$ cat config.mk
export PLATFORM = asap7
export DESIGN_NAME = cache_arbiter
export DESIGN_NICKNAME = d
export VERILOG_FILES = /design/src/rtl/lc3b_types.sv /design/src/rtl/cache_arbiter_mux2.sv /design/src/rtl/cache_arbiter.sv
export SDC_FILE = /design/constraint.sdc
export NUM_CORES = 1
export LEC_CHECK = 0
export CAP_MARGIN = 5
export CORE_AREA = 1.2 1.2 22.8 23
export CORNER = BC
export DETAILED_ROUTE_END_ITERATION = 8
export DIE_AREA = 0 0 24 24.2
export DONT_BUFFER_PORTS = 1
export GPL_ROUTABILITY_DRIVEN = 0
export GPL_TIMING_DRIVEN = 0
export PLACE_DENSITY_LB_ADDON = 0.3
export SLEW_MARGIN = 40
export SYNTH_ARGS = -nofsm -noshare
export SYNTH_HDL_FRONTEND = slang
export SYNTH_SLANG_ARGS = --single-unit
$ cat constraint.sdc
# times in ps, capacitances in fF
create_clock -name clk -period 340 [get_ports clk]
set_input_delay 68 -clock clk [delete_from_list [all_inputs] [get_ports clk]]
set_output_delay 68 -clock clk [all_outputs]
set_load 1 [all_outputs]
$ cat src/rtl/lc3b_types.sv
// Shared LC-3b memory-side types and the arbiter state encoding.
package lc3b_types;
    typedef logic [15:0]  lc3b_word;
    typedef logic [127:0] lc3b_block;

    typedef enum logic [1:0] {
        IDLE    = 2'd0,
        SERVE_I = 2'd1,
        SERVE_D = 2'd2
    } lc3b_arb_state;

    // Request bundle routed through the select mux: {read, write, address, wdata}
    localparam int REQ_W = 2 + $bits(lc3b_word) + $bits(lc3b_block);
endpackage

$ cat src/rtl/cache_arbiter_mux2.sv
// Generic parameterised 2:1 mux; sel = 1 picks b.
module cache_arbiter_mux2 #(
    parameter int WIDTH = 1
) (
    input  logic             sel,
    input  logic [WIDTH-1:0] a,
    input  logic [WIDTH-1:0] b,
    output logic [WIDTH-1:0] y
);
    assign y = sel ? b : a;
endmodule

$ cat src/rtl/cache_arbiter.sv
// Arbitrates I-cache line fills and D-cache fills/writebacks onto one memory port.
// state   | meaning
// IDLE    | no owner; memory request lines low, pmem_resp ignored
// SERVE_I | I-cache owns the port until pmem_resp
// SERVE_D | D-cache owns the port until pmem_resp
module cache_arbiter
    import lc3b_types::*;
#(
    parameter int ROUND_ROBIN = 0
) (
    input  logic         clk,
    input  logic         rst,
    input  logic         i_pmem_read,
    input  logic [15:0]  i_pmem_address,
    output logic [127:0] i_pmem_rdata,
    output logic         i_pmem_resp,
    input  logic         d_pmem_read,
    input  logic         d_pmem_write,
    input  logic [15:0]  d_pmem_address,
    input  logic [127:0] d_pmem_wdata,
    output logic [127:0] d_pmem_rdata,
    output logic         d_pmem_resp,
    output logic         pmem_read,
    output logic         pmem_write,
    output logic [15:0]  pmem_address,
    output logic [127:0] pmem_wdata,
    input  logic [127:0] pmem_rdata,
    input  logic         pmem_resp
);
    lc3b_arb_state state, next_state;
    logic          last_grant_d;
    logic          i_req, d_req, d_wins;
    logic [REQ_W-1:0] sel_req;
    logic          sel_read, sel_write;

    assign i_req  = i_pmem_read;
    assign d_req  = d_pmem_read | d_pmem_write;
    assign d_wins = (ROUND_ROBIN != 0) ? ~last_grant_d : 1'b1;

    cache_arbiter_mux2 #(.WIDTH(REQ_W)) u_req_mux (
        .sel (state == SERVE_D),
        .a   ({i_pmem_read, 1'b0, i_pmem_address, 128'd0}),
        .b   ({d_pmem_read, d_pmem_write, d_pmem_address, d_pmem_wdata}),
        .y   (sel_req)
    );

    assign {sel_read, sel_write, pmem_address, pmem_wdata} = sel_req;

    // Read data is broadcast; only the per-requester resp marks it valid.
    assign i_pmem_rdata = pmem_rdata;
    assign d_pmem_rdata = pmem_rdata;

    always_ff @(posedge clk) begin
        if (rst) begin
            state        <= IDLE;
            last_grant_d <= 1'b0;
        end else begin
            state <= next_state;
            if (state == IDLE && next_state != IDLE)
                last_grant_d <= (next_state == SERVE_D);
        end
    end

    always_comb begin
        next_state  = state;
        pmem_read   = 1'b0;
        pmem_write  = 1'b0;
        i_pmem_resp = 1'b0;
        d_pmem_resp = 1'b0;
        case (state)
            IDLE: begin
                if (d_req && (!i_req || d_wins))
                    next_state = SERVE_D;
                else if (i_req)
                    next_state = SERVE_I;
            end
            SERVE_I: begin
                pmem_read   = sel_read;
                i_pmem_resp = pmem_resp;
                if (pmem_resp)
                    next_state = IDLE;
            end
            SERVE_D: begin
                pmem_read   = sel_read;
                pmem_write  = sel_write;
                d_pmem_resp = pmem_resp;
                if (pmem_resp)
                    next_state = IDLE;
            end
            default: next_state = IDLE;
        endcase
    end
endmodule

==> impl_metrics.py, run 1 <==
metrics = {
    "place": {
        "detailed_place.area_um2": 45.1,
        "dp_hpwl_um": 2260,
        "port_buffers": 0,
        "post-place-ws_ps": 128,
    },
    "sta": {
        "rsz0062_at_grt": "no",
        "min_period_over_period_pct": 71.4,
        "worstMarginPinSlew_ps": 45.9,
        "setup_viol": 0,
        "setup_ws_ps": 97.2,
        "fin_skew_ps": 0.223,
        "finalMaxSlewViolations": 0,
        "setup_tns_ps": 0,
        "fmax_mhz": 4120,
        "hold_viol_final": 0,
        "relSlewSlack_pct": 85.7,
        "fin_crit_ps": 243,
    },
    "critical_path": {
        "end_kind": "primary output",
        "path_cells": "INVx4, BUFx12f, BUFx6f, AND3x1",
        "crit_arrival_ps": 175,
        "worstPathMaxFanout": 10,
        "cp.required_ps": 272,
        "worstSetupPathType": "flip-flop to primary output",
        "startpoint_type": "flip-flop",
        "cp_slowest_stage_delay_ps": 51,
        "cpMaxStageDelayCell": "DFFHQNx1",
    },
    "finish": {
        "fin_area_um2": 45.7,
        "n_fill_cell": 1711,
        "finish.utilization_pct": 9.81,
        "area_growth_pct": 12.8,
        "reg_top3": "state: 2 flops",
        "drive_gt1_share_pct": 65.0,
        "nets": 768,
        "top_register": "state",
        "largest_reg_flops": 2,
        "antenna_cells": 0,
    },
    "cts": {
        "h-tree-depth": 1,
        "clockBufferDepth": 2,
        "cts_made_buffers": 3,
        "clkTransAtPathRegs_ps": 6,
        "cts_tree": "done",
        "clock_sinks": 2,
        "cts_root_buf": "BUFx8",
        "hold_buffers": 0,
        "cts_resized": 0,
        "cts_setup_buffers": 0,
        "clock_latency_ps": 30,
    },
    "floorplan": {
        "die_area_um2": 581,
        "row_count": 80,
        "ios": 698,
        "core_area_um2": 465,
        "start_util_pct": 8.69,
        "die_h_um": 24.2,
        "die_width_um": 24,
    },
    "drt": {
        "drt_pass1_iterations": 3,
        "first_iter_violations": 50,
        "drt-m2-wl_um": 615,
        "via_per_inst": 6.77,
        "routedWlPerCell_um": 3.81,
        "drc": 0,
        "vias": 4277,
        "antenna_left": 0,
        "wl_um": 2410,
        "wl_m4_um": 625,
        "wl_m3_um": 792,
    },
    "logic_synthesis": {
        "ys_seq_elements": 2,
        "ys_seq_area_share_pct": 1.44,
        "async_flop_share_pct": 0,
        "synth_ff_type": "DFFHQNx1",
        "synthCells": 469,
        "netlist_top_cells_area": "BUFx2, AND3x1, AND3x4",
        "netlist.area_leader.share_pct": 46.8,
        "synth_warnings": 1,
        "netlist_top_cells_count": "BUFx2, AND3x1, AO21x1, BUFx6f, BUFx3",
        "synth_most_common_cell": "BUFx2",
        "syn_avg_cell_area_um2": 0.0863,
        "yosys.area.top_type": "BUFx2",
        "synthesis.area_um2": 40.5,
        "synthesis.nets": 763,
        "yosysUniqueCellTypes": 17,
    },
    "global_routing": {
        "grt_remaining_overflow": 0,
        "grt_pass1_wl_um": 3120,
        "grt_usage_pct": 4.43,
        "grt_start_max_net_pins": 11,
        "grt_pass1_vias": 4391,
    },
    "pwr": {
        "power_density_nw_per_um2": 5690,
        "leakagePower_nw": 29.8,
        "ir_worst_vdd_mv": 1.84,
    },
    "min_path": {
        "hp-class": "input port to flip-flop",
    },
    "outcome": {
        "status": "complete, no violations",
    },
    "flow_run": {
        "cap_violations": 0,
    },
}
## per-stage QoR
stage	hold WS, ps	cells	power, mW
after floorplan	55.4	469	0.192
after global routing	43.0	632	0.272
after detailed placement	58.9	629	0.218
after global placement	58.9	629	0.220
after CTS	42.4	632	0.264
final	43.0	632	0.260
## placed cells by master (no fill, tap or decap), drive strengths merged
cell    count
AND2        1
AND3      149
AND4        1
AO21       17
BUF       293
DFFHQN      2
INV         3
NAND2       3
NOR2        2
OA211       1
## worst max-delay path, delay by kind of cell (launching register included)
kind | cells | cell delay (ps)
buffers and inverters | 3 | 57
flip-flops | 1 | 51
AND/OR/NAND/NOR | 1 | 21
## final timing paths
path / cells after the start / from / slack [ps] / end
setup / recovery: 4 / state[1] / 97 / pmem_wdata[90]
hold / removal: 2 / pmem_resp / 43 / state[1]
setup reg to reg: 4 / state[1] / 209 / state[1]
hold reg to reg: 2 / state[1] / 59 / state[1]
## cell type report
class	instances	area, µm²	share of cell area, %
clock buffers	3	0.525	1.15
multi-input cells	174	16.5	36.1
inverters	3	0.175	0.383
well taps	160	4.67	10.2
plain buffers	290	23.2	50.8
flip-flops and latches	2	0.583	1.28
## cell families (layout without fill, tap and decap cells)
logic type	count (synthesis)	count (layout)	share of synthesized area, %
buffers and inverters	293	296	57.8
AND/OR/NAND/NOR	156	156	36.8
AO/OA/AOI/OAI	18	18	3.96
flip-flops	2	2	1.44
## report_power, final
part	leakage (nW)	switching [mW]	total [mW]	internal, mW
registers	0.321	0.000986	0.0106	0.00966
logic	29.0	0.0900	0.204	0.114
clock network	0.457	0.00588	0.0454	0.0395
total	29.8	0.0968	0.260	0.163
## routing by layer
metal	track usage [%]	vias to the layer above
M2	6.71	1749
M6	0	0
M3	6.65	842
M1	-	1290
M4	5.92	392
M5	3.27	4
M7	0	-
No activity file was read; power rests on OpenSTA's default activity.
==> inputs of run 2 (changes only) <==
==> constraint.sdc (replaced) <==
# times in ps, capacitances in fF
create_clock -name clk -period 200 [get_ports clk]
set_input_delay 40 -clock clk [delete_from_list [all_inputs] [get_ports clk]]
set_output_delay 40 -clock clk [all_outputs]
set_load 1 [all_outputs]
==> run 2 against run 1 <==
- the run now ends with negative setup slack unresolved
- first-iteration DRC count fell by 24%
- non-clock buffer count rose by 19
- routed wire length is 4.6% higher
- via count grew 2.5%
- critical path depth rose by 1
- critical path type unchanged
- largest power group unchanged
==> impl_metrics.py, run 2 (synthesis results as in run 1) <==
metrics = {
    "sta": {
        "min_period_over_period_pct": 101,
        "fin_skew_ps": 0.191,
        "rsz0062_at_grt": "yes",
        "hold_viol_final": 0,
        "setup_tns_ps": -14.9,
        "relSlewSlack_pct": 87.9,
        "setup_viol": 17,
        "finalMaxSlewViolations": 0,
        "fmax_mhz": 4950,
        "setup_ws_ps": -2.18,
        "worstMarginPinSlew_ps": 38.7,
        "fin_crit_ps": 202,
    },
    "place": {
        "dp_hpwl_um": 2260,
        "port_buffers": 0,
        "dp.cells": 629,
    },
    "cts": {
        "clock_sinks": 2,
        "cts_tree": "done",
        "h-tree-depth": 1,
        "clkTransAtPathRegs_ps": 6,
        "cts_root_buf": "BUFx8",
        "clock_latency_ps": 30,
        "clockBufferDepth": 2,
        "cts_made_buffers": 3,
    },
    "critical_path": {
        "cp_slowest_stage_delay_ps": 46,
        "worstSetupPathType": "flip-flop to primary output",
        "reg2reg_depth": 4,
        "path_cells": "INVx4, BUFx12f, BUFx12f, BUFx12f, AND3x1",
        "end_kind": "primary output",
        "startpoint_type": "flip-flop",
        "crit_arrival_ps": 162,
        "r2r-start": "state[0]",
        "cp.required_ps": 160,
        "worstPathMaxFanout": 10,
        "rr_endpoint": "state[0]",
        "crit_top_cell": "BUFx12f",
        "cpMaxStageDelayCell": "DFFHQNx2",
        "reg2reg_slack_ps": 71,
    },
    "floorplan": {
        "row_count": 80,
        "start_util_pct": 8.69,
        "ios": 698,
        "core_area_um2": 465,
        "die_h_um": 24.2,
        "die_width_um": 24,
        "die_area_um2": 581,
    },
    "global_routing": {
        "grt_start_max_net_pins": 11,
        "grt_remaining_overflow": 0,
        "grt_pass1_vias": 4468,
        "grt_pass1_wl_um": 3230,
        "grt_usage_pct": 4.59,
    },
    "finish": {
        "n_fill_cell": 1718,
        "largest_reg_flops": 2,
        "nets": 787,
        "final_cell_mix": "BUFx2, AND3x1, AND3x4, BUFx12f, AO21x1",
        "antenna_cells": 0,
        "reg_top3": "state: 2 flops",
        "finalNonFillerCells": 651,
        "top_register": "state",
        "drive_gt1_share_pct": 68.8,
        "area_growth_pct": 26.6,
        "mostFrequentLayoutCell": "BUFx2",
    },
    "flow_run": {
        "cap_violations": 0,
    },
    "drt": {
        "via_per_inst": 6.73,
        "antenna_left": 0,
        "first_iter_violations": 38,
        "vias": 4384,
        "drt_pass1_iterations": 4,
        "drc": 0,
        "wl_um": 2520,
        "routedWlPerCell_um": 3.87,
    },
    "min_path": {
        "min_from": "pmem_resp",
        "hp-class": "input port to flip-flop",
        "hold_end": "state[1]",
        "whs_path_depth": 2,
    },
    "pwr": {
        "power_density_nw_per_um2": 10000,
        "p_total_uw": 514,
        "ir_worst_vdd_mv": 3.45,
        "leakagePower_nw": 35.1,
    },
    "outcome": {
        "status": "complete, but fails checks",
        "violations": "negative setup slack",
    },
}
-- run 2: changes by cell type in the layout (fill, tap and decap cells not counted), moves of 2 or more --
| cell | previous run | this run |
|---|---|---|
| AND3x4 | 10 | 20 |
| AND3x1 | 139 | 129 |
| BUFx12f | 5 | 19 |
| BUFx6f | 12 | 15 |
| BUFx4f | 2 | 4 |
-- run 2: power by group --
part,internal (mW),switching (mW)
registers,0.0166,0.00104
clock network,0.0672,0.00983
logic,0.249,0.170
total,0.333,0.181
-- run 2: area by class of cell --
type | instances | area (µm²) | share of cell area (%)
tap | 160 | 4.67 | 9.11
sequential | 2 | 0.598 | 1.17
clock buffer | 3 | 0.525 | 1.03
buffer | 289 | 24.1 | 47.2
timing repair buffer | 20 | 3.43 | 6.69
inverter | 3 | 0.175 | 0.342
multi-input combinational | 174 | 17.7 | 34.5
-- run 2: per-layer routing --
metal / vias up / global-route usage (%) / routed length [µm]
M5: 2 / 3.23 / 370
M3: 826 / 6.98 / 840
M4: 393 / 5.94 / 637
M6: 0 / 0 / 0
M2: 1835 / 7.18 / 670
M7: - / 0 / 0
M1: 1328 / - / -
-- run 2: timing repair --
item,4_1_cts,5_1_grt
setup buffers,8,1
gates cloned,6,5
pin swaps,1,18
setup endpoints to repair,131,137
hold buffers,0,0
resized for setup,25,35
-- run 2: how the worst max path moves through the flow --
stage                     startpoint              end  slack (ps)
after floorplan             state[1]  pmem_wdata[111]          42
after global placement      state[1]   pmem_wdata[94]          16
after detailed placement    state[1]   pmem_wdata[84]          16
after CTS                   state[1]  pmem_wdata[119]          -2
after global routing        state[1]  pmem_wdata[119]          -9
final                       state[1]   pmem_wdata[62]          -2
-- run 2: critical path: cells and delay by family, from the launching register on --
kind,cells,cell delay (ps)
buffers and inverters,4,57
DFF,1,46
and+or+nand+nor,1,20
-- run 2: stage by stage --
stage | util (%) | area, µm² | hold slack (ps) | setup slack [ps]
3_3_place_gp | 9.70 | 45.1 | 46.3 | 16.2
3_5_place_dp | 9.70 | 45.1 | 46.6 | 15.6
2_1_floorplan | - | 40.5 | 45.4 | 42.3
5_1_grt | 11.0 | 51.2 | 17.2 | -9.02
6_report | 11.0 | 51.2 | 16.7 | -2.18
4_1_cts | 10.4 | 48.6 | 16.0 | -2.39
==> inputs of run 3 (changes only) <==
--- a/config.mk
+++ b/config.mk
@@ -6,10 +6,10 @@
 export NUM_CORES = 1
 export LEC_CHECK = 0
 export CAP_MARGIN = 5
-export CORE_AREA = 1.2 1.2 22.8 23
+export CORE_AREA = 1.2 1.2 23 23.2
 export CORNER = BC
 export DETAILED_ROUTE_END_ITERATION = 8
-export DIE_AREA = 0 0 24 24.2
+export DIE_AREA = 0 0 24.2 24.4
 export DONT_BUFFER_PORTS = 1
 export GPL_ROUTABILITY_DRIVEN = 0
 export GPL_TIMING_DRIVEN = 0
@@ -17,4 +17,6 @@
 export SLEW_MARGIN = 40
 export SYNTH_ARGS = -nofsm -noshare
 export SYNTH_HDL_FRONTEND = slang
+export SYNTH_HIERARCHICAL = 1
+export SYNTH_MINIMUM_KEEP_SIZE = 0
 export SYNTH_SLANG_ARGS = --single-unit
==> run 3 against run 2 <==
- the run still ends with negative setup slack unresolved
- flip-flop and latch count unchanged
- synthesized area grew 29%
- utilization increased by 2.7 points
- total power up 29%
==> impl_metrics.py, run 3 <==
metrics = {
    "logic_synthesis": {
        "netlist_top_cells_area": "BUFx2, AO21x2, AND2x2",
        "synthCells": 599,
        "yosysUniqueCellTypes": 18,
        "synth_compound_area_share_pct": 29.3,
        "synth_xor_area_share_pct": 0,
        "syn_avg_cell_area_um2": 0.0872,
        "yosys.area.top_type": "BUFx2",
        "async_flop_share_pct": 0,
        "synth_ff_type": "DFFHQNx1",
        "yosys.area_share.simple_pct": 25.9,
        "synth_warnings": 33,
        "synth_most_common_cell": "BUFx2",
        "ys_seq_area_share_pct": 1.12,
        "synth_comb_area_leader": "buffers and inverters",
        "ys_seq_elements": 2,
        "netlist.area_leader.share_pct": 35.7,
        "netlist_top_cells_count": "BUFx2, AND2x2, AO21x2, BUFx3, BUFx6f",
        "synth_fa_ha_area_share_pct": 0,
        "synthesis.area_um2": 52.2,
    },
    "floorplan": {
        "ios": 698,
        "die_width_um": 24.2,
        "die_h_um": 24.4,
        "row_count": 80,
        "core_area_um2": 469,
        "die_area_um2": 590,
        "start_util_pct": 11.1,
    },
    "critical_path": {
        "startpoint_type": "flip-flop",
        "crit_arrival_ps": 179,
        "worstSetupPathType": "flip-flop to primary output",
        "worstPathMaxFanout": 10,
        "cp.required_ps": 160,
        "end_kind": "primary output",
    },
    "drt": {
        "drc": 0,
        "wl_um": 2780,
        "drt_pass1_iterations": 2,
        "wl_m4_um": 680,
        "first_iter_violations": 17,
        "vias": 5313,
        "via_per_inst": 5.94,
        "routedWlPerCell_um": 3.10,
        "antenna_left": 0,
        "drt-m2-wl_um": 727,
        "wl_m3_um": 883,
    },
    "finish": {
        "largest_reg_flops": 2,
        "reg_top3": "state: 2 flops",
        "nets": 1031,
        "mostFrequentLayoutCell": "BUFx2",
        "final_cell_mix": "BUFx2, AND2x2, AO21x2, TIELOx1, BUFx6f",
        "drive_gt1_share_pct": 80.4,
        "finish.utilization_pct": 13.7,
        "antenna_cells": 0,
        "area_growth_pct": 23.0,
        "top_register": "state",
    },
    "sta": {
        "hold_viol_final": 0,
        "fin_crit_ps": 219,
        "setup_viol": 142,
        "fin_skew_ps": 0.212,
        "relSlewSlack_pct": 89.8,
        "rsz0062_at_grt": "yes",
        "setup_ws_ps": -19.0,
        "finalMaxSlewViolations": 0,
        "min_period_over_period_pct": 109,
        "worstMarginPinSlew_ps": 32.6,
        "fmax_mhz": 4570,
    },
    "cts": {
        "clock_sinks": 2,
        "cts_root_buf": "BUFx8",
        "clkTransAtPathRegs_ps": 6,
        "clockBufferDepth": 2,
        "cts_made_buffers": 3,
        "clock_latency_ps": 30,
        "cts_tree": "done",
        "h-tree-depth": 1,
    },
    "global_routing": {
        "grt_start_max_net_pins": 11,
        "grt_pass1_wl_um": 3600,
        "grt_pass1_vias": 5256,
        "grt_usage_pct": 5.04,
        "grt_remaining_overflow": 0,
    },
    "place": {
        "dp_hpwl_um": 2570,
        "post-place-ws_ps": -3.27,
        "port_buffers": 0,
    },
    "pwr": {
        "ir_worst_vdd_mv": 2.20,
        "power_density_nw_per_um2": 10300,
        "p_total_uw": 661,
        "leakagePower_nw": 40.0,
    },
    "flow_run": {
        "cap_violations": 0,
    },
    "outcome": {
        "violations": "negative setup slack",
        "status": "complete, but fails checks",
    },
    "min_path": {
        "hp-class": "input port to flip-flop",
    },
}
-- run 3: cell type report --
type | count | area (µm²)
flip-flops and latches | 2 | 0.612
repair buffers | 5 | 0.554
inverters | 4 | 0.248
clock buffers | 3 | 0.525
plain buffers | 288 | 22.8
tie cells | 129 | 5.64
well taps | 160 | 4.67
multi-input cells | 304 | 29.2
fillers | 1924 | 405
-- run 3: worst paths after layout --
kind | cells past startpoint | end | slack [ps] | startpoint
setup / recovery | 6 | pmem_wdata[101] | -19 | state[1]
hold / removal | 1 | state[1] | 5 | rst
setup reg to reg | 3 | state[0] | 94 | state[0]
hold reg to reg | 2 | state[1] | 63 | state[1]
-- run 3: cells by family (layout without fill, tap and decap cells) --
group / after synthesis / count (layout)
buf+inv: 292 / 300
simple gates: 154 / 154
compound gates: 150 / 150
flops: 2 / 2
other cells: 1 / 129
-- run 3: metal layers --
metal	GRT usage [%]	up-vias	share of wire [%]
M1	-	1803	-
M4	6.34	440	24
M3	7.25	847	32
M6	0.145	4	0.25
M2	8.00	2215	26
M5	4.10	4	17
M7	0	-	0
-- run 3: where the power goes --
group	internal [mW]	switching (mW)	total (mW)	leakage, nW
registers	0.0167	0.00102	0.0177	0.403
clock network	0.0672	0.0100	0.0773	0.457
logic	0.329	0.238	0.566	39.1
total	0.413	0.249	0.661	40.0
-- run 3: metrics by stage --
stage	cells	setup TNS (ps)	hold slack (ps)	area (µm²)
floorplan	727	0	35.3	57.8
global placement	887	-6.25	36.0	62.5
detailed placement	887	-16.9	35.9	62.5
CTS	895	-2270	5.32	64.2
global route	895	-3005	6.02	64.2
finish	895	-1906	5.48	64.2
-- run 3: worst max-delay path: stages (launching register included) --
cell	delay, ps
DFFHQNx2	44
INVx3	7
AND2x4	19
BUFx12f	15
BUFx6f	16
AND2x2	19
AO21x2	19
-- run 3: what timing repair did --
| item | 4_1_cts | 5_1_grt |
|---|---|---|
| gates resized for setup | 18 | 0 |
| hold buffers | 0 | 0 |
| setup endpoints to repair | 146 | 145 |
| pin swaps | 5 | 1 |
| cloned | 2 | 0 |
| setup buffers | 3 | 0 |
